## src/rtl/loader_pkg.sv

```systemverilog
// loader_pkg: shared definitions for the program loader.
//   - loader_state_e : FSM state enumeration; the encodings are visible on the debug port.
//   - addr_w()       : address width for a memory depth (clog2, never less than 1).
// Optional build macro used by the top: LOADER_CHECKSUM_EN.
package loader_pkg;

    typedef enum logic [2:0] {
        StLoadI  = 3'd0,
        StLoadD  = 3'd1,
        StWaitGo = 3'd2,
        StRun    = 3'd3,
        StDone   = 3'd4,
        StErr    = 3'd5
    } loader_state_e;

    function automatic int unsigned addr_w(input int unsigned depth);
        return (depth > 1) ? $clog2(depth) : 1;
    endfunction

endpackage

```

## src/rtl/loader_region_ctr.sv

```systemverilog
// loader_region_ctr: write counter for one memory region.
// Counts words written into the region and produces a registered write strobe whose address
// is the count before the increment (1-cycle write latency).
// Ports:
//   clk_i   clock, rising edge
//   rst_ni  asynchronous active-low reset
//   inc_i   write one word this cycle (caller guarantees the region is not full)
//   we_o    registered write strobe
//   addr_o  registered write address
//   size_o  number of words written so far (0..DEPTH)
//   full_o  size_o == DEPTH
module loader_region_ctr
    import loader_pkg::*;
#(
    parameter int unsigned DEPTH = 256,
    parameter int unsigned AW    = addr_w(DEPTH)
) (
    input  logic          clk_i,
    input  logic          rst_ni,
    input  logic          inc_i,
    output logic          we_o,
    output logic [AW-1:0] addr_o,
    output logic [AW:0]   size_o,
    output logic          full_o
);

    localparam logic [AW:0] DepthW = (AW + 1)'(DEPTH);

    logic          we_q, we_d;
    logic [AW-1:0] addr_q, addr_d;
    logic [AW:0]   size_q, size_d;

    always_comb begin
        we_d   = inc_i;
        addr_d = addr_q;
        size_d = size_q;
        if (inc_i) begin
            addr_d = size_q[AW-1:0];
            size_d = size_q + (AW + 1)'(1);
        end
    end

    always_ff @(posedge clk_i or negedge rst_ni) begin
        if (!rst_ni) begin
            we_q   <= 1'b0;
            addr_q <= '0;
            size_q <= '0;
        end else begin
            we_q   <= we_d;
            addr_q <= addr_d;
            size_q <= size_d;
        end
    end

    assign we_o   = we_q;
    assign addr_o = addr_q;
    assign size_o = size_q;
    assign full_o = (size_q == DepthW);

endmodule

```

## src/rtl/program_loader.sv

```systemverilog
// program_loader: streams a host word sequence into instruction memory, then data memory,
// then starts the processor and waits for its end signal.
// Ports:
//   clk, reset (async, active-low)
//   s_valid/s_ready/s_data/s_last : input word stream; s_last closes the current region
//   go           : manual start when AUTO_START=0
//   proc_end     : processor end signal, honoured only in RUN
//   imem_we/imem_addr, dmem_we/dmem_addr, mem_wdata : registered memory write port
//   start_signal : processor run enable
//   prog_size/data_size : words loaded per region
//   busy, err (sticky), state (debug)
// Optional macro LOADER_CHECKSUM_EN adds chk_expected/chk_sum: the running sum of accepted
// words must match chk_expected when leaving data load, otherwise the loader errors out.
module program_loader
    import loader_pkg::*;
#(
    parameter int unsigned DATA_W     = 32,
    parameter int unsigned IMEM_DEPTH = 256,
    parameter int unsigned DMEM_DEPTH = 256,
    parameter bit          AUTO_START = 1'b1,
    localparam int unsigned IA_W      = addr_w(IMEM_DEPTH),
    localparam int unsigned DA_W      = addr_w(DMEM_DEPTH)
) (
    input  logic              clk,
    input  logic              reset,
    input  logic              s_valid,
    output logic              s_ready,
    input  logic [DATA_W-1:0] s_data,
    input  logic              s_last,
    input  logic              go,
    input  logic              proc_end,
    output logic              imem_we,
    output logic [IA_W-1:0]   imem_addr,
    output logic              dmem_we,
    output logic [DA_W-1:0]   dmem_addr,
    output logic [DATA_W-1:0] mem_wdata,
    output logic              start_signal,
    output logic [IA_W:0]     prog_size,
    output logic [DA_W:0]     data_size,
    output logic              busy,
    output logic              err,
    output logic [2:0]        state
`ifdef LOADER_CHECKSUM_EN
   ,input  logic [DATA_W-1:0] chk_expected,
    output logic [DATA_W-1:0] chk_sum
`endif
);

    loader_state_e     state_q, state_d;
    logic              err_q, err_d;
    logic              start_q, start_d;
    logic [DATA_W-1:0] wdata_q, wdata_d;
    logic              accept;
    logic              i_inc, d_inc, i_full, d_full;
    logic              chk_ok;

    assign s_ready = (state_q == StLoadI) || (state_q == StLoadD);
    assign accept  = s_valid && s_ready;

`ifdef LOADER_CHECKSUM_EN
    logic [DATA_W-1:0] sum_q, sum_d, sum_next;

    assign sum_next = sum_q + s_data;
    assign sum_d    = accept ? sum_next : sum_q;
    // Compared against the sum including the word being accepted right now.
    assign chk_ok   = (sum_next == chk_expected);
    assign chk_sum  = sum_q;

    always_ff @(posedge clk or negedge reset) begin
        if (!reset) sum_q <= '0;
        else        sum_q <= sum_d;
    end
`else
    assign chk_ok = 1'b1;
`endif

    always_comb begin
        state_d = state_q;
        err_d   = err_q;
        wdata_d = wdata_q;
        i_inc   = 1'b0;
        d_inc   = 1'b0;
        unique case (state_q)
            StLoadI: begin
                if (accept) begin
                    if (i_full) begin
                        // Overflowing word is dropped, not written.
                        state_d = StErr;
                        err_d   = 1'b1;
                    end else begin
                        i_inc   = 1'b1;
                        wdata_d = s_data;
                        if (s_last) state_d = StLoadD;
                    end
                end
            end
            StLoadD: begin
                if (accept) begin
                    if (d_full) begin
                        state_d = StErr;
                        err_d   = 1'b1;
                    end else begin
                        d_inc   = 1'b1;
                        wdata_d = s_data;
                        if (s_last) begin
                            if (!chk_ok) begin
                                state_d = StErr;
                                err_d   = 1'b1;
                            end else begin
                                state_d = AUTO_START ? StRun : StWaitGo;
                            end
                        end
                    end
                end
            end
            StWaitGo: if (go)       state_d = StRun;
            StRun:    if (proc_end) state_d = StDone;
            default:  ;  // DONE and ERR hold until reset
        endcase
        // Registered from next state so it rises on the first RUN cycle and falls with DONE.
        start_d = (state_d == StRun);
    end

    always_ff @(posedge clk or negedge reset) begin
        if (!reset) begin
            state_q <= StLoadI;
            err_q   <= 1'b0;
            start_q <= 1'b0;
            wdata_q <= '0;
        end else begin
            state_q <= state_d;
            err_q   <= err_d;
            start_q <= start_d;
            wdata_q <= wdata_d;
        end
    end

    loader_region_ctr #(
        .DEPTH (IMEM_DEPTH),
        .AW    (IA_W)
    ) u_imem_ctr (
        .clk_i  (clk),
        .rst_ni (reset),
        .inc_i  (i_inc),
        .we_o   (imem_we),
        .addr_o (imem_addr),
        .size_o (prog_size),
        .full_o (i_full)
    );

    loader_region_ctr #(
        .DEPTH (DMEM_DEPTH),
        .AW    (DA_W)
    ) u_dmem_ctr (
        .clk_i  (clk),
        .rst_ni (reset),
        .inc_i  (d_inc),
        .we_o   (dmem_we),
        .addr_o (dmem_addr),
        .size_o (data_size),
        .full_o (d_full)
    );

    assign mem_wdata    = wdata_q;
    assign start_signal = start_q;
    assign err          = err_q;
    assign state        = state_q;
    assign busy         = (state_q == StLoadI) || (state_q == StLoadD) ||
                          (state_q == StWaitGo) || (state_q == StRun);

endmodule

```

## config.mk

```make
export PLATFORM = asap7
export DESIGN_NAME = program_loader
export DESIGN_NICKNAME = d
export VERILOG_FILES = /design/src/rtl/loader_pkg.sv /design/src/rtl/loader_region_ctr.sv /design/src/rtl/program_loader.sv
export SDC_FILE = /design/constraint.sdc
export NUM_CORES = 1
export LEC_CHECK = 0
export ABC_AREA = 1
export BUFFER_PORTS_ARGS = -buffer_cell BUFx2_ASAP7_75t_R
export CAP_MARGIN = 10
export CORE_AREA = 1.5 1.5 12 12.2
export CORNER = TC
export CTS_CLUSTER_SIZE = 28
export DETAILED_ROUTE_END_ITERATION = 10
export DIE_AREA = 0 0 13.5 13.7
export HOLD_SLACK_MARGIN = 10.0
export PLACE_DENSITY = 0.78
export SLEW_MARGIN = 10
export SYNTH_ARGS = -nofsm -noshare
export SYNTH_HDL_FRONTEND = slang
export SYNTH_SLANG_ARGS = --single-unit
export TNS_END_PERCENT = 5
```

## constraint.sdc

```tcl
# times in ps, capacitances in fF
create_clock -name clk -period 360 [get_ports clk]
set_input_delay 18 -clock clk [delete_from_list [all_inputs] [get_ports clk]]
set_output_delay 18 -clock clk [all_outputs]
set_load 1 [all_outputs]
```

Yosys cells after proc, flatten, opt, wreduce, memory -nomap -nowiden
Index checks and enable logic that the tools add are counted.
- register bits after elaboration: 73
- bits of input ports: 38
- output and inout port bits: 75
- logic and storage cells: 57
- $add $sub $neg: 2
- eq/ne operators: 12
- multiplexer cells: 25
- reduce and logical (&&, ||, !) cells: 8
- operator list (cell ; count):
    two-way mux 32 bit ; 4
    one-hot mux 32 bit (2 select lines) ; 1
    two-way mux 3 bit ; 8
    adder 9 x 1 -> 9 bit (second input constant) ; 2
    equality test 9 bit (second input constant) ; 2
    inequality test 2 bit (second input constant) ; 6
    one-hot mux 3 bit (4 select lines) ; 1
    two-way mux 1 bit ; 10
    AND reduction 5 bit ; 2
    equality test 3 x 2 -> 1 bit (second input constant) ; 3
    equality test 3 x 1 -> 1 bit (second input constant) ; 1
    logical NOT 3 bit ; 1
    logical OR 1 bit ; 3
    one-hot mux 1 bit (2 select lines) ; 1
    nonzero test 2 bit ; 1
    logical AND 1 bit ; 1

Logic depth before layout (Yosys ltp)
Gate-level depths: netlist of the first run.
- word-level depth: 6
- gate-level depth with buffers: 9
- gate-level depth less buffers: 8

Cells and area by module
A second synthesis of the first run with hierarchy kept.
- cell total of the unflattened synthesis: 389
- area total of the unflattened synthesis: 55.229 um^2
- by module, submodules not included (module ; times used ; cells each ; area each (um^2) ; seq. area each (um^2)):
    program_loader ; 1 ; 209 ; 27.789 ; 14.026
    loader_region_ctr ; 2 ; 90 ; 13.720 ; 6.823

Worst setup path before layout of the first run
Ideal clock, no wire load.
- path kind: flip-flop to flip-flop
- from: register u_imem_ctr.size_q[0] (netlist: u_imem_ctr.size_o[0])
- to: register wdata_q[24] (netlist: mem_wdata[24])
- setup time: 21.6 ps
- arrival: 244.8 ps
- required time: 338.4 ps
- path slack: 93.6 ps
- cell stages (with the launch flop): 9
- path buffers: 1
- clock period less this slack: 266.4 ps
- cells stage by stage: DFFASRHQNx1 -> NAND2x1 -> NOR3x1 -> NAND3x1 -> NAND2x2 -> INVx4 -> BUFx12f -> AOI21x1 -> NOR2x2
- word-level cells in the longest chain between the ends: 3
- RTL lines (item ; RTL line ; text):
    start, declared ; loader_region_ctr.sv:31 ; logic [AW:0] size_q, size_d;
    start signal, assigned ; loader_region_ctr.sv:51 ; size_q <= size_d;
    equality test 9 bit ; loader_region_ctr.sv:58 ; assign full_o = (size_q == DepthW);
    inequality test 2 bit (no line) ; -- ;
    AND reduction 5 bit (no line) ; -- ;
    end signal, assigned ; program_loader.sv:134 ; wdata_q <= wdata_d;
    end, declared ; program_loader.sv:52 ; logic [DATA_W-1:0] wdata_q, wdata_d;
No other way between the ends.
A chain may end at the register's enable or synchronous reset.

Final worst setup path of the first run
- from: register state_q[2] (netlist: state[2])
- to: register wdata_q[21] (netlist: mem_wdata[21])
- word-level cells in the longest chain between the ends: 5
- elaborated cells on any way between the ends: 11
- classes of those cells: eq/ne (5); mux (1); reduce/logical (5)
- RTL lines (item ; RTL line ; text):
    start, declared ; program_loader.sv:49 ; loader_state_e state_q, state_d;
    start signal, assigned ; program_loader.sv:126 ; state_q <= StLoadI;
    start signal, assigned ; program_loader.sv:131 ; state_q <= state_d;
    equality test 3 x 1 -> 1 bit / logical NOT 3 bit (equally long branches) ; program_loader.sv:57, program_loader.sv:83 ;
    logical OR 1 bit ; program_loader.sv:57 ; assign s_ready = (state_q == StLoadI) || (state_q == StLoadD);
    logical AND 1 bit ; program_loader.sv:58 ; assign accept = s_valid && s_ready;
    inequality test 2 bit (no line) ; -- ;
    AND reduction 5 bit (no line) ; -- ;
Several ways; a longest one is shown, not always the timed one.

==> results of run 1 <==
-- cell type report --
cell class              instances  share of cell area, %
clock inverters                 2                 0.1837
tie cells                      73                  4.023
well taps                      78                  2.866
repair buffers                226                  21.11
inverters                      81                  4.721
flip-flops and latches         73                  34.86
clock buffers                  14                  1.543
multi-input cells             226                  30.69
-- power by group through the flow --
stage / clock network, mW / registers, mW / logic, mW
after floorplan: 0 / 0.139 / 0.00611
after global placement: 0 / 0.139 / 0.0192
after detailed placement: 0 / 0.139 / 0.0193
after CTS: 0.136 / 0.134 / 0.0328
after global routing: 0.145 / 0.134 / 0.0354
final: 0.134 / 0.134 / 0.0333
-- repair_timing --
| action | in CTS | in global routing |
|---|---|---|
| hold endpoints to repair | 77 | 0 |
| setup endpoints to repair | 0 | 0 |
| hold buffers | 107 | 0 |
-- registers in the layout, summed over array words and instances, names as in the netlist --
register,cells
u_dmem_ctr.size_o,9
u_dmem_ctr.addr_o,8
state,3
u_dmem_ctr.we_o,1
u_imem_ctr.we_o,1
mem_wdata,32
err,1
u_imem_ctr.size_o,9
start_signal,1
u_imem_ctr.addr_o,8
-- layer usage --
metal	global-route usage, %	part of all wire, %	vias to the layer above
M5	3.394	4.5	0
M7	0	0	-
M1	-	-	1702
M6	0	0	0
M4	2.329	8.4	71
M2	17.77	36	2301
M3	17.35	51	233
-- kinds of logic (layout without fill, tap and decap cells) --
kind of cell	Yosys count	after routing	share of synthesized area (%)
AO/OA/AOI/OAI	70	70	12.60
flip-flops	73	73	47.07
AND/OR/NAND/NOR	143	143	25.27
XOR/XNOR	13	13	3.571
other	1	73	0.07440
buffers and inverters	101	323	11.41
-- cell usage after synthesis (2+ instances only) --
cell,count,share of area [%]
NAND3x2,2,0.99
NOR2x2,11,2.7
BUFx3,4,0.60
AOI21x1,37,7.3
INVx1,74,5.5
AO21x1,25,3.7
BUFx12f,5,2.2
OR3x1,3,0.45
DFFASRHQNx1,73,47
NOR2x1,84,13
NOR3x1,3,0.82
OA21x2,2,0.35
AND2x2,3,0.45
INVx3,3,0.37
BUFx2,3,0.37
NAND2x1,13,1.9
NAND3x1,3,0.82
INVx2,2,0.20
INVx4,2,0.30
XOR2x2,12,3.3
OAI21x1,6,1.2
AND3x4,2,0.69
NAND2x2,7,1.7
BUFx6f,5,1.2
BUFx4f,3,0.60
AND3x1,10,1.5
-- final timing paths --
check | endpoint | start | slack, ps
worst max-delay path | mem_wdata[21] | state[2] | 33
worst min-delay path | err | reset | 15
worst max register to register | mem_wdata[21] | state[2] | 33
worst min register to register | err | err | 57
max in group asynchronous | u_imem_ctr.addr_o[5] | reset | 279
min in group clk | mem_wdata[1] | s_data[1] | 19
-- tightest hold or removal path: stages --
cell    delay (ps)
BUFx2           13
BUFx2           16
BUFx2           16
BUFx2           20
BUFx6f          33
==> results.md, run 1 <==
- Hold Crit Class: input port to async pin
- Pre-CTS WS: 37.24 ps
- Async SR Flop Fraction: 100.0%
- Critical Path Slowest Stage Cell: DFFASRHQNx1
- Synth unique cells: 30
- Setup Crit Path Kind: register to register
- DR pass1 iterations: 4
- Slew @ Worst Pin: 145.9 ps
- # fillers: 573
- Setup Fix Bufs, Post-CTS: 0
- M3 wire length: 622 um
- Placeable Area: 110.3 sq um
- I/O pins: 113
- Number of nets with antenna violations after routing: 0
- Post-synthesis sequential area ratio: 47.07%
- RSZ-0062 raised after global routing: no
- Switching Share: 32.36%
- Initial core utilization: 53.29%
- Cell Count, Final, Fillers Out: 773
- Final Util: 71.95%
- CTS tree: built
- Slew HR: 54.40%
- Clock share of power: 44.4%
- Crit end category: register
- Post-CTS sizing: 0
- Final setup vio count: 0
- CP Data Arrival Time: 373 ps
- Final WS setup: 32.52 ps
- Cells after DPL: 650
- CP top delay family: simple AND/OR/NAND/NOR gates
- Total power: 0.3017 mW
- CP Launch Type: register
- Syn Std Cell Area: 58.79 sq um
- Depth of the CTS H-tree: 3
- Vias: 4307
- Drt wl/cell: 1.580 um
- Flop pwr share: 44.5%
- Status: finished clean
- Final Cell Area: 79.37 sq um
- Fmax: 3.054 GHz
- Most frequent cells in the layout: 231 x BUFx2, 84 x NOR2x1, 74 x INVx1
- Clock Latency Late Sink: 64 ps
- DIE AREA: 185.0 sq um
- Worst EP required: 406 ps
- DP HPWL: 854.4 um
- #FFs+latches synth: 73
- GRT Overall Usage: 8.365%
- Peak supply drop: 0.001875 V
- Crit Path Max Fanout: 19
- Commonest non-fill, non-tap cell in the layout: BUFx2
- Syn Area/Cell: 0.1466 sq um
- Sequential Area: 27.67 sq um
- Root buffer cell: BUFx2
- Maxcap violations: 0
- Final Max Slew Viols: 0
- Hold Slack: 15.47 ps
- Vias in the first global route: 4342
- Power Density: 3801 nW/um^2
- First-pass GRT wire length: 2.040 mm
- Chip height: 13.70 um
- Setup TNS after final layout: 0 ps
- # DRC: 0
- Share of cells above drive strength 1: 41.58%
- Pint: 0.2040 mW
- FP Rows: 39
- YS warnings: 1
- Hold Fails Final Rpt: 0
- Crit share post-route: 90.97%
- Crit-path cells: AND3x4 > NAND3x1 > NAND3x2 > BUFx6f > NOR2x1 > BUFx2 > NOR2x2
- Clock skew: 5.777 ps
- Vias/cell: 5.572
- Die X: 13.50 um
- Clk sinks: 73
- TritonCTS buffer count: 9
- Crit-path max cell delay: 92 ps
- PortBufs: 112
- Routed wire length: 1.221 mm
- R2r worst-path depth: 7
- Largest net degree at the start of global routing: 44
- WL M4: 102 um
- Final GP Congestion: 0.5250
- Post-layout min period: 327.5 ps
- Critical path depth: 7
- Antenna diodes: 0
- LEAKAGE: 68.81 nW
- Switching pwr: 0.09765 mW
- Placed instance area: 70.20 sq um
- Fin nets: 728
- 1st-iter DRT viols: 96
- WP buf/inv: 2
- Gate count of the mapped netlist: 401
- CTS clk-pin slew, worst paths: 35 ps
- Combinational fraction of design power: 11.0%
- Area delta synth->final: 35.02%
- Synth Flop Type: DFFASRHQNx1
- GRT overflow: 0
- WL M2: 441 um
- Area of the multi-input gates: 24.36 sq um
- Clock Path Buffers: 2
Power figures use the tool's default switching activity.
==> run 2: changes to the inputs <==
==> constraint.sdc (replaced) <==
# times in ps, capacitances in fF
create_clock -name clk -period 390 [get_ports clk]
set_input_delay 19.5 -clock clk [delete_from_list [all_inputs] [get_ports clk]]
set_output_delay 19.5 -clock clk [all_outputs]
set_load 1 [all_outputs]
==> run 2 against run 1 <==
Critical endpoint is now start_signal. Worst setup slack improved by 18 ps. Count of clock-buffer cells in the layout rose by 2. Maximum frequency fell by 3.5%. First-iteration DRC count fell by 19%. Critical path depth rose by 1. Global-route usage fell by 0.059 points. Highest routed layer unchanged. Combinational power fell by 7.5%. Sequential share of layout area fell by 0.058 points. Cell count fell by 0.39%. Clock skew rose by 0.46 ps. Die area did not move. Via count rose by 1.4%.
==> results.md, run 2 (same netlist as run 1, synthesis figures left out) <==
- 1st-iter DRT viols: 78
- Depth of the CTS H-tree: 3
- Final GP Congestion: 0.5048
- Slew @ Worst Pin: 155.6 ps
- GRT overflow: 0
- LEAKAGE: 68.89 nW
- DR pass1 iterations: 2
- Die X: 13.50 um
- Post-CTS sizing: 0
- Fmax: 2.946 GHz
- PortBufs: 112
- CTS clk-pin slew, worst paths: 36 ps
- Area of the multi-input gates: 24.36 sq um
- # DRC: 0
- First-pass GRT wire length: 2.020 mm
- Max FFs per register: 32
- Number of nets with antenna violations after routing: 0
- Drt wl/cell: 1.608 um
- Pre-CTS WS: 68.63 ps
- Initial core utilization: 53.29%
- Hold Crit Class: input port to register
- GRT Overall Usage: 8.305%
- Root buffer cell: BUFx2
- Chip height: 13.70 um
- Post-layout min period: 339.5 ps
- Vias: 4366
- Status: finished clean
- # fillers: 563
- Vias in the first global route: 4173
- Setup Fix Bufs, Post-CTS: 0
- Maxcap violations: 0
- Crit share post-route: 87.05%
- I/O pins: 113
- Share of cells above drive strength 1: 41.33%
- Crit Path Max Fanout: 29
- Power Density: 3862 nW/um^2
- Setup TNS after final layout: 0 ps
- Final setup vio count: 0
- CTS tree: built
- Slew HR: 51.37%
- Area delta synth->final: 35.24%
- TritonCTS buffer count: 9
- RSZ-0062 raised after global routing: no
- Vias/cell: 5.670
- Antenna diodes: 0
- Clk sinks: 73
- CP Launch Type: register
- Sequential Area: 27.67 sq um
- Most frequent cells in the layout: 230 x BUFx2, 84 x NOR2x1, 74 x INVx1
- Largest net degree at the start of global routing: 67
- DP HPWL: 837.7 um
- Final WS setup: 50.52 ps
- Hold Fails Final Rpt: 0
- Hold-fix buffers, CTS: 107
- CP Data Arrival Time: 386 ps
- DIE AREA: 185.0 sq um
- Peak supply drop: 0.002378 V
- Clock Latency Late Sink: 65 ps
- Routed wire length: 1.238 mm
- Worst EP required: 437 ps
- Placeable Area: 110.3 sq um
- Setup Crit Path Kind: register to register
- Commonest non-fill, non-tap cell in the layout: BUFx2
- Final Max Slew Viols: 0
- Clock skew: 6.235 ps
- Crit end category: register
- Clock Path Buffers: 2
- Fin nets: 725
- FP Rows: 39
## run 2: cell types whose count changed in the layout (fill, tap and decap cells not counted)
| cell | delta |
|---|---|
| BUFx2 | -1 |
| BUFx3 | -3 |
| INVx3 | -2 |
| BUFx10 | +3 |
## run 2: metrics by stage
step	utilization (%)	cells	cell area [sq um]	power [mW]	hold WS, ps
2_1_floorplan	-	473	61.94	0.1344	-1.663
3_3_place_gp	63.40	647	69.94	0.1464	45.76
3_5_place_dp	63.40	647	69.94	0.1465	46.28
4_1_cts	72.07	770	79.50	0.3086	14.84
5_1_grt	72.07	770	79.50	0.3176	11.92
6_report	72.07	770	79.50	0.3071	17.92
## run 2: metal layers
metal  GRT usage [%]  share of wire [%]  routed length (um)
M4             2.803                9.7                 120
M7                 0                  0                   0
M6                 0                  0                   0
M5             3.437                4.9                  61
M2             18.17                 35                 436
M3             16.38                 50                 619
## run 2: critical path, stage by stage, from the launching register on
cell and delay [ps]:
DFFASRHQNx1 98, NAND2x2 33, NOR3x2 22, AOI21x1 30
NAND2x2 59, INVx4 24, AOI21x1 12, BUFx2 24
NOR2x1 12
## run 2: final cells by class
type	instances	area share, %
tie	73	4.016
clock buffer	16	2.219
sequential	73	34.81
timing repair buffer	223	20.74
multi-input combinational	226	30.64
tap	78	2.861
inverter	81	4.713
## run 2: final timing paths
kind | slack [ps] | cells after the start | end | start
max | 51 | 8 | start_signal | u_dmem_ctr.size_o[0]
min | 18 | 6 | mem_wdata[4] | s_data[4]
max reg2reg | 51 | 8 | start_signal | u_dmem_ctr.size_o[0]
min reg2reg | 54 | 1 | err | err
max in group asynchronous | 295 | 6 | mem_wdata[8] | reset
min in group asynchronous | 21 | 5 | mem_wdata[21] | reset
## run 2: where the power goes
group / switching (mW) / total [mW] / internal (mW)
Clock: 0.0752 / 0.152 / 0.0771
Sequential: 0 / 0.124 / 0.124
Combinational: 0.0161 / 0.0308 / 0.0147
==> run 3: changes to the inputs <==
--- a/config.mk
+++ b/config.mk
@@ -15,6 +15,7 @@
 export DIE_AREA = 0 0 13.5 13.7
 export HOLD_SLACK_MARGIN = 10.0
 export PLACE_DENSITY = 0.78
+export RECOVER_POWER = 25
 export SLEW_MARGIN = 10
 export SYNTH_ARGS = -nofsm -noshare
 export SYNTH_HDL_FRONTEND = slang
==> run 3 against run 2 <==
Count of clock-buffer cells in the layout did not move. Non-clock buffer count unchanged. Global-route usage unchanged. Cell count did not move. Via count down 0.18%. Critical path type unchanged. Critical endpoint unchanged. Largest power group unchanged. Highest routed layer unchanged.
==> results.md, run 3 (same netlist as run 1, synthesis figures left out) <==
- Clock share of power: 49.6%
- RSZ-0062 raised after global routing: no
- Vias: 4358
- Setup Fix Bufs, Post-CTS: 0
- Crit share post-route: 86.07%
- Slew @ Worst Pin: 299.7 ps
- Vias in the first global route: 4173
- GRT Overall Usage: 8.305%
- Largest net degree at the start of global routing: 67
- CP Launch Point: u_dmem_ctr.size_o[0]
- Combinational fraction of design power: 10.0%
- CP Data Arrival Time: 383 ps
- Peak supply drop: 0.002379 V
- DP HPWL: 837.7 um
- Fmax: 2.979 GHz
- Final Max Slew Viols: 0
- Hold Crit Class: input port to register
- Hold Slack: 17.84 ps
- Post-layout min period: 335.7 ps
- Depth of the CTS H-tree: 3
- Share of cells above drive strength 1: 41.33%
- Switching pwr: 0.09129 mW
- DR pass1 iterations: 2
- 1st-iter DRT viols: 91
- CP top delay family: simple AND/OR/NAND/NOR gates
- Chip height: 13.70 um
- Hold Crit Start: s_data[4]
- Reg2Reg Launch Point: u_dmem_ctr.size_o[0]
- Number of nets with antenna violations after routing: 0
- Final GP Congestion: 0.5048
- CP Launch Type: register
- Initial core utilization: 53.29%
- Clock Latency Late Sink: 65 ps
- Most frequent cells in the layout: 231 x BUFx2, 84 x NOR2x1, 74 x INVx1
- Antenna diodes: 0
- Placeable Area: 110.3 sq um
- Root buffer cell: BUFx2
- Pre-CTS WS: 68.63 ps
- WP buf/inv: 2
- DIE AREA: 185.0 sq um
- Drt wl/cell: 1.605 um
- Crit-path max cell delay: 98 ps
- Switching Share: 29.75%
- Placed instance area: 69.94 sq um
- Clock skew: 6.337 ps
- Final setup vio count: 0
- Setup Crit Path Kind: register to register
- Final Cell Area: 79.43 sq um
- Commonest non-fill, non-tap cell in the layout: BUFx2
- # DRC: 0
- LEAKAGE: 68.75 nW
- Hold Fails Final Rpt: 0
- Total power: 0.3069 mW
- Max FFs per register: 32
- M3 wire length: 619 um
- Flop pwr share: 40.4%
- Crit Path Max Fanout: 29
- Uppermost layer routed: M5
- Routed wire length: 1.236 mm
- Vias/cell: 5.660
- Crit end category: register
- FP Rows: 39
- Final WS setup: 54.31 ps
- Critical Path Slowest Stage Cell: DFFASRHQNx1
- WL M4: 120 um
- CTS tree: built
- WL M2: 435 um
- TritonCTS buffer count: 9
- Area delta synth->final: 35.12%
- Clk sinks: 73
- First-pass GRT wire length: 2.020 mm
- Crit-path cells: NAND2x2 > NOR3x2 > AOI21x1 > NAND2x2 > INVx4 > AOI21x1 > BUFx2 > NOR2x1
- Clock Path Buffers: 2
- Setup TNS after final layout: 0 ps
- Pint: 0.2155 mW
- I/O pins: 113
- CTS clk-pin slew, worst paths: 37 ps
- GRT overflow: 0
- Power Density: 3863 nW/um^2
- Maxcap violations: 0
- Die X: 13.50 um
- Worst EP required: 437 ps
- Fin nets: 725
- PortBufs: 112
- Status: finished clean
- Slew HR: 6.346%
==> run 3: changes by cell type in the layout (fill, tap and decap cells not counted) <==
| cell | before | now |
|---|---|---|
| BUFx2 | 230 | 231 |
| BUFx6f | 3 | 2 |
==> run 3: repair_timing <==
| item | in CTS | in global routing |
|---|---|---|
| hold endpoints to repair | 115 | 0 |
| resized for setup | 0 | 0 |
| hold buffers | 107 | 0 |
==> run 3: path summary, 6_finish.rpt <==
kind | endpoint | slack, ps | depth (start not counted)
max reg2reg | start_signal | 54 | 8
max in group asynchronous | mem_wdata[8] | 200 | 6
min in group asynchronous | mem_wdata[5] | 75 | 5
min | mem_wdata[4] | 18 | 6
max | start_signal | 54 | 8
min reg2reg | err | 54 | 1
==> run 3: worst register-to-register path, stage delays in order (launching register included) <==
cell and delay [ps]:
DFFASRHQNx1 98, NAND2x2 33, NOR3x2 22, AOI21x1 30, NAND2x2 60, INVx4 29
AOI21x1 12, BUFx2 24, NOR2x1 11
==> run 3: cell type report <==
class	instances	area, sq um
Multi-Input combinational cell	226	24.36
Sequential cell	73	27.67
Fill cell	565	30.88
Clock buffer	16	1.764
Tie cell	73	3.193
Inverter	81	3.747
Tap cell	78	2.274
Timing Repair Buffer	223	16.42
==> run 3: power by group through the flow <==
stage                     combinational, mW  clock [mW]  sequential [mW]
after CTS                            0.0303       0.154            0.124
after detailed placement             0.0178           0            0.129
after global placement               0.0177           0            0.129
final                                0.0305       0.152            0.124
after floorplan                     0.00565           0            0.129
after global routing                 0.0323       0.161            0.124
==> run 3: per-stage QoR <==
step           util [%]  cells
3_3_place_gp      63.40    647
2_1_floorplan         -    473
5_1_grt           72.01    770
3_5_place_dp      63.40    647
4_1_cts           72.07    770
6_report          72.01    770
==> run 3: per-layer routing <==
layer | up-vias | global-route usage (%)
M1 | 1695 | -
M2 | 2330 | 18.17
M3 | 259 | 16.38
M4 | 74 | 2.803
M5 | 0 | 3.437
M6 | 0 | 0
M7 | - | 0
